<file path="config.mk">
export PLATFORM = asap7
export DESIGN_NAME = rnd_sum_datapath_flat
export DESIGN_NICKNAME = d
export VERILOG_FILES = /design/src/rtl/rnd_sum_datapath_if.sv /design/src/rtl/rnd_sum_datapath.sv /design/src/flat_wrapper.sv
export SDC_FILE = /design/constraint.sdc
export NUM_CORES = 1
export LEC_CHECK = 0
export BUFFER_PORTS_ARGS = -buffer_cell BUFx2_ASAP7_75t_R
export CORE_UTILIZATION = 58
export CORNER = TC
export CTS_CLUSTER_SIZE = 28
export DETAILED_ROUTE_END_ITERATION = 16
export PLACE_DENSITY = 0.8
export SYNTH_ARGS = -nofsm -noshare
export SYNTH_HDL_FRONTEND = slang
export SYNTH_SLANG_ARGS = --single-unit
</file>
<file path="constraint.sdc">
# times in ps, capacitances in fF
create_clock -name clk -period 725 [get_ports clk]
set_clock_uncertainty 10 [all_clocks]
set_input_delay 108.75 -clock clk [delete_from_list [all_inputs] [get_ports clk]]
set_output_delay 108.75 -clock clk [all_outputs]
set_load 1 [all_outputs]
</file>
<file path="src/rtl/rnd_sum_datapath_if.sv">
// rnd_sum_datapath_if: decoder strobes, seed operand and result handshake of the RND datapath
interface rnd_sum_datapath_if #(
  parameter int WIDTH = 16,
  parameter int CNT_W = 4
);
  logic [WIDTH-1:0] seed_in;
  logic mux_y_select;
  logic sum_y_prime_sload;
  logic final_sum_sload;
  logic result_ack;
  logic [WIDTH-1:0] y_prime_out;
  logic [WIDTH-1:0] sum_out;
  logic [WIDTH-1:0] final_sum_out;
  logic result_valid;
  logic sum_overflow;
  logic [CNT_W-1:0] round_count;
  modport master (
    output seed_in, mux_y_select, sum_y_prime_sload, final_sum_sload, result_ack,
    input y_prime_out, sum_out, final_sum_out, result_valid, sum_overflow, round_count
  );
  modport slave (
    input seed_in, mux_y_select, sum_y_prime_sload, final_sum_sload, result_ack,
    output y_prime_out, sum_out, final_sum_out, result_valid, sum_overflow, round_count
  );
endinterface

</file>
<file path="src/rtl/rnd_sum_datapath.sv">
// rnd_sum_datapath: xorshift16 round iterator with running sum and handshaked final result
module rnd_sum_datapath #(
  parameter int WIDTH = 16,
  parameter logic [WIDTH-1:0] ZERO_SUB = 16'hACE1,
  parameter int CNT_W = 4
) (
  input logic clk,
  input logic reset,
  rnd_sum_datapath_if.slave bus
);
  logic [WIDTH-1:0] y_prime_q, y_prime_d, sum_q, sum_d, final_q, final_d, y_src, y_rnd;
  logic [WIDTH:0] add;
  logic ovf_q, ovf_d, valid_q, valid_d;
  logic [CNT_W-1:0] cnt_q, cnt_d;
  function automatic logic [WIDTH-1:0] round_f(input logic [WIDTH-1:0] x);
    logic [WIDTH-1:0] t;
    t = x ^ (x << 7);
    t = t ^ (t >> 9);
    return t ^ (t << 8);
  endfunction
  // Y source select, one xorshift round and next state of every register
  always_comb begin
    y_src = bus.mux_y_select ? (bus.seed_in == '0 ? ZERO_SUB : bus.seed_in) : y_prime_q;
    y_rnd = round_f(y_src);
    add = {1'b0, sum_q} + {1'b0, y_rnd};
    y_prime_d = bus.sum_y_prime_sload ? y_rnd : bus.mux_y_select ? y_src : y_prime_q;
    sum_d = bus.sum_y_prime_sload ? (bus.mux_y_select ? y_rnd : add[WIDTH-1:0]) : bus.mux_y_select ? '0 : sum_q;
    ovf_d = bus.mux_y_select ? 1'b0 : bus.sum_y_prime_sload ? (ovf_q | add[WIDTH]) : ovf_q;
    cnt_d = bus.sum_y_prime_sload ? (bus.mux_y_select ? CNT_W'(1) : cnt_q + CNT_W'(cnt_q != '1)) : bus.mux_y_select ? '0 : cnt_q;
    final_d = bus.final_sum_sload ? sum_d : final_q;
    valid_d = bus.final_sum_sload | (valid_q & ~bus.result_ack);
  end
  // State registers; reset overrides every strobe
  always_ff @(posedge clk) begin
    if (reset) begin
      y_prime_q <= '0;
      sum_q <= '0;
      final_q <= '0;
      ovf_q <= 1'b0;
      valid_q <= 1'b0;
      cnt_q <= '0;
    end else begin
      y_prime_q <= y_prime_d;
      sum_q <= sum_d;
      final_q <= final_d;
      ovf_q <= ovf_d;
      valid_q <= valid_d;
      cnt_q <= cnt_d;
    end
  end
  assign bus.y_prime_out = y_prime_q;
  assign bus.sum_out = sum_q;
  assign bus.final_sum_out = final_q;
  assign bus.result_valid = valid_q;
  assign bus.sum_overflow = ovf_q;
  assign bus.round_count = cnt_q;
endmodule

</file>
<file path="src/flat_wrapper.sv">
// flat-port wrapper written by rule: the top's interface ports become plain ports
module rnd_sum_datapath_flat 
#(
  parameter int WIDTH = 16,
  parameter logic [WIDTH-1:0] ZERO_SUB = 16'hACE1,
  parameter int CNT_W = 4
)
  (clk, reset, bus_seed_in, bus_mux_y_select, bus_sum_y_prime_sload, bus_final_sum_sload, bus_result_ack, bus_y_prime_out, bus_sum_out, bus_final_sum_out, bus_result_valid, bus_sum_overflow, bus_round_count);
  rnd_sum_datapath_if #(.WIDTH(WIDTH), .CNT_W(CNT_W)) bus_i ();
  input logic clk;
  input logic reset;
  input wire logic [$bits(bus_i.seed_in)-1:0] bus_seed_in;
  input wire logic [$bits(bus_i.mux_y_select)-1:0] bus_mux_y_select;
  input wire logic [$bits(bus_i.sum_y_prime_sload)-1:0] bus_sum_y_prime_sload;
  input wire logic [$bits(bus_i.final_sum_sload)-1:0] bus_final_sum_sload;
  input wire logic [$bits(bus_i.result_ack)-1:0] bus_result_ack;
  output wire logic [$bits(bus_i.y_prime_out)-1:0] bus_y_prime_out;
  output wire logic [$bits(bus_i.sum_out)-1:0] bus_sum_out;
  output wire logic [$bits(bus_i.final_sum_out)-1:0] bus_final_sum_out;
  output wire logic [$bits(bus_i.result_valid)-1:0] bus_result_valid;
  output wire logic [$bits(bus_i.sum_overflow)-1:0] bus_sum_overflow;
  output wire logic [$bits(bus_i.round_count)-1:0] bus_round_count;
  assign bus_i.seed_in = bus_seed_in;
  assign bus_i.mux_y_select = bus_mux_y_select;
  assign bus_i.sum_y_prime_sload = bus_sum_y_prime_sload;
  assign bus_i.final_sum_sload = bus_final_sum_sload;
  assign bus_i.result_ack = bus_result_ack;
  assign bus_y_prime_out = bus_i.y_prime_out;
  assign bus_sum_out = bus_i.sum_out;
  assign bus_final_sum_out = bus_i.final_sum_out;
  assign bus_result_valid = bus_i.result_valid;
  assign bus_sum_overflow = bus_i.sum_overflow;
  assign bus_round_count = bus_i.round_count;
  rnd_sum_datapath #(.WIDTH(WIDTH), .ZERO_SUB(ZERO_SUB), .CNT_W(CNT_W)) u_core (.clk(clk), .reset(reset), .bus(bus_i));
endmodule
</file>
==> results of run 1 <==
## power breakdown
group          internal [mW]  total [mW]  switching [mW]
registers              0.107       0.121          0.0147
clock network         0.0282      0.0586          0.0304
logic                  0.124       0.263           0.139
total                  0.259       0.443           0.184
## state kept, by name, summed over array words and instances, names as in the netlist
signal and flops:
u_core.bus.result_valid 1, u_core.bus.final_sum_out 16, u_core.bus.y_prime_out 16, u_core.bus.sum_overflow 1, u_core.bus.sum_out 16, u_core.bus.round_count 4
## synth_stat cells (all sizes together)
cell type and instances:
NOR3 1, XNOR2 31, INV 77, FA 1, AND3 23, BUF 39
OR2 14, AO221 8, AOI21 16, AND2 33, AO22 6, NAND2 39
OR4 17, OA22 3, OR3 42, XOR2 6, OA21 39, OA211 38
NAND3 5, AO21 32, AOI22 7, OA33 1, OA31 11, DFFHQN 54
MAJ 9, AND4 10, AO32 6, AOI211 7, OAI22 1, NOR2 37
AOI221 4, OAI21 20, AO31 3, AO211 4
## kinds of logic after synthesis
group | share of synthesized area
XOR/XNOR | 0.0790
adder cells (fa/ha/maj) | 0.0183
flip-flops | 0.208
buffers and inverters | 0.0854
AND/OR/NAND/NOR | 0.267
AO/OA/AOI/OAI | 0.343
## critical path: cells and delay by family
kind                     cells  cell delay (ps)
AO/OA/AOI/OAI                6              204
AND/OR/NAND/NOR              4              183
adder cells (fa/ha/maj)      2               78
XOR/XNOR                     1               36
buffers and inverters        1               21
## area by class of cell
| cell class | count | area share |
|---|---|---|
| Multi-Input combinational cell | 474 | 0.652 |
| Sequential cell | 54 | 0.192 |
| Timing Repair Buffer | 78 | 0.0714 |
| Inverter | 77 | 0.0413 |
| Tap cell | 82 | 0.0292 |
| Clock buffer | 7 | 0.0125 |
| Clock inverter | 1 | 0.000890 |
## stage by stage
stage	hold slack (ps)	setup slack, ps	instances	power, mW
2_1_floorplan	50.3	158	644	0.349
3_3_place_gp	53.0	83.4	765	0.382
3_5_place_dp	52.6	73.7	765	0.386
4_1_cts	53.3	143	773	0.441
5_1_grt	57.4	129	773	0.457
6_report	52.9	139	773	0.443
## path summary, 6_finish.rpt
kind,startpoint,end,slack [ps],depth (start not counted)
setup / recovery,bus_seed_in[6],u_core.bus.sum_out[14],139,14
hold / removal,u_core.bus.round_count[3],u_core.bus.round_count[3],53,1
setup reg to reg,u_core.bus.y_prime_out[3],u_core.bus.sum_out[14],215,13
hold reg to reg,u_core.bus.round_count[3],u_core.bus.round_count[3],53,1
## per-layer routing
metal,vias to the layer above,wire length (µm),global-route usage
M7,-,0,0
M6,0,0,0
M5,0,37,0.0222
M4,41,157,0.0284
M3,373,878,0.249
M2,3300,622,0.257
M1,2359,-,-
==> key figures, run 1 <==
Flow run
  • Max cap viols: 0

Worst setup path
  • CP Data Required Time: 775 ps
  • Critical Path, Cell by Cell: BUFx2, OR4x1, OR4x1, AO22x2, XNOR2x1, NOR2x1, FAx1, MAJx2, AO21x1, OA21x2, OR4x1, AO211x2, OA211x2, OA21x2
  • Worst path most repeated cell: OR4x1
  • Worst setup path class: input pin to flip-flop
  • CP Capture Type: flip-flop
  • CP max stage delay: 75 ps
  • CP max-delay cell: OR4x1
  • Worst Path Arrival: 635 ps
  • Startpoint Class: input pin
  • Worst-path fanout max: 12

Global routing
  • Vias in the first global route: 5564
  • First-pass GRT wire length: 2.68 mm
  • Total GRT Usage: 0.115
  • GRT overflow: 0
  • Largest net degree at the start of global routing: 71

Power and ir drop
  • PD cells: 5410 nW/µm²
  • Peak supply drop: 1.77 mV
  • Pleak: 65.5 nW

Detailed routing
  • Vias per Instance: 7.86
  • Total Routed Length: 1.70 mm
  • DR WL/cell: 2.19 µm
  • Via Count: 6073
  • Final antenna-violating net count: 0
  • DR pass1 iterations: 4
  • DRC: 0
  • Starting DRT DRC Count: 116

Timing
  • Slew headroom: 0.272
  • Setup-failing EPs final: 0
  • Final Cycle Share: 0.808
  • Max Clock Freq: 1710 MHz
  • RSZ-0062 raised after global routing: false
  • Actual slew at the worst max-slew pin: 233 ps
  • Final setup TNS: 0 ps
  • Min cycle time layout: 586 ps
  • Fin. Hold Viols: 0
  • Slew Viols, Final: 0

Cells and area
  • Most frequent cells in the layout: INVx1 (76), BUFx2 (76), DFFHQNx1 (54)
  • Area occupied by multi-input gates: 53.4 µm²
  • Final Util: 0.652
  • Layout area overhead: 8.27%
  • Fill cells: 715
  • Fraction of layout cells with a size suffix above 1: 0.401
  • Register area: 15.7 µm²
  • Final net count: 713
  • Post-Layout Inst Area: 81.9 µm²
  • Diode count: 0

Min path
  • Min-delay worst type: flip-flop to flip-flop

Clock network
  • TritonCTS clock tree: done
  • Clk buf depth: 2
  • Post-CTS setup buffers: 0
  • Clock root buffer: BUFx4
  • CTS sink cnt: 54
  • H-tree levels: 2
  • # resized after CTS: 0
  • Hold-fix buffers at CTS: 0
  • Worst skew pair latency: 63 ps
  • Clock slew at reported path FFs: 30 ps
  • Clock buffer count from CTS: 5

Die
  • DIE HEIGHT: 13.4 µm
  • # rows: 41
  • Die span in x: 13.4 µm
  • Io pins: 76
  • Die area: 180 µm²
  • Starting Density: 0.603
  • Total core area: 126 µm²

Yosys
  • Synthesized net count: 667
  • Synth warn: 1
  • Yosys top cell area share: 0.208
  • Synthesized area per cell: 0.117 µm²
  • Yosys top cell by area: DFFHQNx1
  • Mapped cell area: 75.6 µm²
  • Flop and latch count out of synthesis: 54
  • Sequential element share of the synthesized area: 0.208
  • Synth unique cells: 39
  • Post-Syn Instances: 644
  • Synth area leaders: DFFHQNx1 (21%), XNOR2x2 (5.9%), OA211x2 (5.9%), OA21x2 (5.3%), OR3x1 (4.9%)

Placement
  • GPL Wtd Cong: 0.590
  • # port buffers: 75
  • Post-placement cell area: 80.8 µm²
  • DP HPWL: 1.29 mm

Run status
  • Outcome: completed
Note: power is estimated with default switching activity, not from simulation.
==> run 2, diff against run 1 <==
--- a/config.mk
+++ b/config.mk
@@ -5,12 +5,13 @@
 export SDC_FILE = /design/constraint.sdc
 export NUM_CORES = 1
 export LEC_CHECK = 0
+export ABC_AREA = 1
 export BUFFER_PORTS_ARGS = -buffer_cell BUFx2_ASAP7_75t_R
-export CORE_UTILIZATION = 58
+export CORE_UTILIZATION = 54
 export CORNER = TC
 export CTS_CLUSTER_SIZE = 28
 export DETAILED_ROUTE_END_ITERATION = 16
-export PLACE_DENSITY = 0.8
+export PLACE_DENSITY = 0.79
 export SYNTH_ARGS = -nofsm -noshare
 export SYNTH_HDL_FRONTEND = slang
 export SYNTH_SLANG_ARGS = --single-unit
==> constraint.sdc (replaced) <==
# times in ps, capacitances in fF
create_clock -name clk -period 500 [get_ports clk]
set_clock_uncertainty 10 [all_clocks]
set_input_delay 75 -clock clk [delete_from_list [all_inputs] [get_ports clk]]
set_output_delay 75 -clock clk [all_outputs]
set_load 1 [all_outputs]
==> run 2 against run 1 <==
Net effect:
- die area is 6.4% higher
- critical path depth up 3
- non-clock buffer count up 94
- combinational power up 32%
- flip-flop and latch count unchanged
- power rose by 33%
- largest power group unchanged
- via count grew 3.2%
- hold slack got worse by 25 ps
- critical path type is now flip-flop to flip-flop
==> key figures, run 2 <==
Run status
  • Outcome: completed (unchanged)

Cells and area
  • Post-Layout Cell Count: 930 (was 773)
  • Most common cell after layout, fill and taps aside: INVx1
  • Diode count: 0 (unchanged)
  • Final net count: 866 (was 713)
  • Layout area overhead: 21.6% (was 8.27%)
  • Fraction of layout cells with a size suffix above 1: 0.301 (was 0.401)
  • Fill cells: 730 (was 715)
  • Most frequent cells in the layout: INVx1 (114), AOI21x1 (113), BUFx3 (90) (was INVx1 (76), BUFx2 (76), DFFHQNx1 (54))

Power and ir drop
  • Comb power frac: 0.588 (was 0.593)
  • Clock network fraction of design power: 0.147 (was 0.132)
  • Pleak: 76.0 nW (was 65.5 nW)
  • Sw frac: 0.446 (was 0.416)
  • P_int: 0.327 mW (was 0.259 mW)
  • Pwr Total: 0.590 mW (was 0.443 mW)
  • PD cells: 6410 nW/µm² (was 5410 nW/µm²)
  • Sequential power share: 0.265 (was 0.274)
  • Peak supply drop: 2.37 mV (was 1.77 mV)
  • Net switching power: 0.263 mW (was 0.184 mW)

Die
  • Total core area: 137 µm² (was 126 µm²)
  • Die area: 192 µm² (was 180 µm²)
  • Die span in x: 13.8 µm (was 13.4 µm)
  • # rows: 43 (was 41)
  • DIE HEIGHT: 13.8 µm (was 13.4 µm)
  • Io pins: 76 (unchanged)
  • Starting Density: 0.554 (was 0.603)

Timing
  • Actual slew at the worst max-slew pin: 168 ps (was 233 ps)
  • Final Cycle Share: 0.909
  • Slew headroom: 0.476 (was 0.272)
  • Setup-failing EPs final: 0 (unchanged)
  • Final Worst Setup Slack: 45.7 ps (was 139 ps)
  • Min cycle time layout: 454 ps
  • Slew Viols, Final: 0 (unchanged)
  • RSZ-0062 raised after global routing: false (unchanged)
  • Final setup TNS: 0 ps (unchanged)
  • Max Clock Freq: 2200 MHz
  • Fin. Hold Viols: 0 (unchanged)

Global routing
  • Largest net degree at the start of global routing: 32 (was 71)
  • Vias in the first global route: 6019 (was 5564)
  • GRT overflow: 0 (unchanged)
  • Total GRT Usage: 0.114 (was 0.115)
  • First-pass GRT wire length: 2.84 mm (was 2.68 mm)

Clock network
  • CTS sink cnt: 54 (unchanged)
  • Hold-fix buffers at CTS: 0 (unchanged)
  • Worst skew pair latency: 62 ps (was 63 ps)
  • Post-CTS setup buffers: 0 (unchanged)
  • H-tree levels: 2 (unchanged)
  • Clk buf depth: 2 (unchanged)
  • Clock root buffer: BUFx4 (unchanged)
  • TritonCTS clock tree: done (unchanged)
  • Clock buffer count from CTS: 5 (unchanged)
  • Clock slew at reported path FFs: 33 ps (was 30 ps)
  • # resized after CTS: 0 (unchanged)

Placement
  • Cell Count Post-Placement: 922 (was 765)
  • Placement Setup Slack: -13.2 ps (was 73.7 ps)
  • # port buffers: 75 (unchanged)
  • DP HPWL: 1.49 mm (was 1.29 mm)
  • GPL Wtd Cong: 0.648 (was 0.590)

Detailed routing
  • DR WL/cell: 1.88 µm (was 2.19 µm)
  • Via Count: 6267 (was 6073)
  • Starting DRT DRC Count: 36 (was 116)
  • DR pass1 iterations: 4 (unchanged)
  • Vias per Instance: 6.74 (was 7.86)
  • Final antenna-violating net count: 0 (unchanged)
  • DRC: 0 (unchanged)
  • Total Routed Length: 1.75 mm (was 1.70 mm)

Min path
  • Min-delay worst type: input pin to flip-flop (was flip-flop to flip-flop)

Yosys
  • Synth area leaders: DFFHQNx1 (21%), AOI21x1 (17%), OAI21x1 (12%), NAND2x1 (9.2%), NOR2x1 (8.1%) (was DFFHQNx1 (21%), XNOR2x2 (5.9%), OA211x2 (5.9%), OA21x2 (5.3%), OR3x1 (4.9%))
  • Most common cell in the netlist: INVx1 (unchanged)
  • FFs w/ async S/R, synth: 0 (unchanged)
  • Yosys top cell area share: 0.208 (about the same)
  • Synthesized net count: 709 (was 667)
  • Flop and latch count out of synthesis: 54 (unchanged)
  • Yosys top cell by area: DFFHQNx1 (unchanged)
  • Top cells by count, synth: INVx1 (114), AOI21x1 (113), NAND2x1 (80) (was INVx1 (76), DFFHQNx1 (54), OR3x1 (42))
  • Sequential element share of the synthesized area: 0.208 (about the same)
  • Post-Syn Instances: 686 (was 644)
  • Synth unique cells: 30 (was 39)
  • Synth warn: 1 (unchanged)
  • Top_reg_cell synth: DFFHQNx1 (unchanged)
  • Synthesized area per cell: 0.110 µm² (was 0.117 µm²)
  • Mapped cell area: 75.7 µm² (was 75.6 µm²)

Worst setup path
  • Startpoint Class: flip-flop (was input pin)
  • CP Data Required Time: 538 ps (was 775 ps)
  • CP max-delay cell: DFFHQNx1 (was OR4x1)
  • Worst path most repeated cell: AOI21x1 (was OR4x1)
  • Worst-path fanout max: 4 (was 12)
  • Crit-path leading delay family: compound AO/OA/AOI/OAI gates (unchanged)
  • Worst Path Arrival: 492 ps (was 635 ps)
  • CP max stage delay: 64 ps (was 75 ps)
  • Critical Path, Cell by Cell: NOR2x1, AO21x1, XOR2x2, AND3x1, INVx1, AOI21x1, BUFx6f, OAI21x1, INVx1, OAI21x1, OAI21x1, NAND3x1, NAND2x1, AOI21x1, NAND2x1, AOI21x1, AOI21x1 (was BUFx2, OR4x1, OR4x1, AO22x2, XNOR2x1, NOR2x1, FAx1, MAJx2, AO21x1, OA21x2, OR4x1, AO211x2, OA211x2, OA21x2)
  • Worst setup path class: flip-flop to flip-flop (was input pin to flip-flop)
  • Crit path buffers/inverters: 3 (was 1)
  • CP Capture Type: flip-flop (unchanged)

Flow run
  • Max cap viols: 0 (unchanged)
-- run 2: cell count changes after synthesis, sizes merged, moves of 16 or more --
cell,change
INV,+43
AND3,-17
AND2,-20
NAND2,+51
XNOR2,-29
OAI21,+59
AOI21,+97
OR3,-37
OA21,-25
OA211,-37
BUF,-17
NOR2,+48
OR4,-16
-- run 2: path summary, 6_finish.rpt --
check	start	to	slack (ps)	depth (start not counted)
max reg2reg	u_core.bus.y_prime_out[9]	u_core.bus.final_sum_out[15]	46	17
min	bus_result_ack	u_core.bus.result_valid	28	3
max	u_core.bus.y_prime_out[9]	u_core.bus.final_sum_out[15]	46	17
min reg2reg	u_core.bus.final_sum_out[8]	u_core.bus.final_sum_out[8]	56	2
-- run 2: through the flow --
step                      cell area, µm²  hold WS, ps  utilization
after floorplan                     75.7         54.4            -
after global placement              90.7         54.9        0.664
after detailed placement            90.7         56.2        0.664
after CTS                           92.1         27.6        0.674
after global routing                92.1         27.4        0.674
final                               92.1         28.4        0.674
-- run 2: power groups by stage --
stage	clock network, mW	logic, mW	registers, mW
CTS	0.0876	0.347	0.156
global route	0.0910	0.363	0.157
detailed placement	0	0.345	0.162
global placement	0	0.341	0.161
floorplan	0	0.262	0.160
finish	0.0868	0.347	0.156
-- run 2: area by class of cell --
class	count	area [µm²]	area share
Clock buffer	7	1.02	0.0111
Clock inverter	1	0.321	0.00348
Inverter	120	5.37	0.0583
Multi-Input combinational cell	490	52.7	0.573
Sequential cell	54	15.7	0.171
Tap cell	86	2.51	0.0272
Timing Repair Buffer	172	14.4	0.156
-- run 2: tightest hold or removal path, stage by stage --
cell	delay, ps
BUFx2	13
NOR2x1	7
OA21x2	23
-- run 2: routing by layer --
layer	wire, µm	GRT usage	up-vias	part of all wire
M1	-	-	2529	-
M2	642	0.253	3351	0.37
M3	880	0.243	338	0.50
M4	176	0.0225	49	0.10
M5	50	0.0295	0	0.029
M6	0	0	0	0
M7	0	0	-	0
-- run 2: kinds of logic (layout without fill, tap and decap cells) --
| group | count (synthesis) | in the layout | share of synthesized area |
|---|---|---|---|
| and+or+nand+nor | 216 | 216 | 0.282 |
| xor gates and xnor gates | 13 | 13 | 0.0275 |
| adders and majority gates | 1 | 1 | 0.00270 |
| buffers and inverters | 142 | 300 | 0.0957 |
| DFF | 54 | 54 | 0.208 |
| AOI/OAI and AO/OA | 260 | 260 | 0.384 |
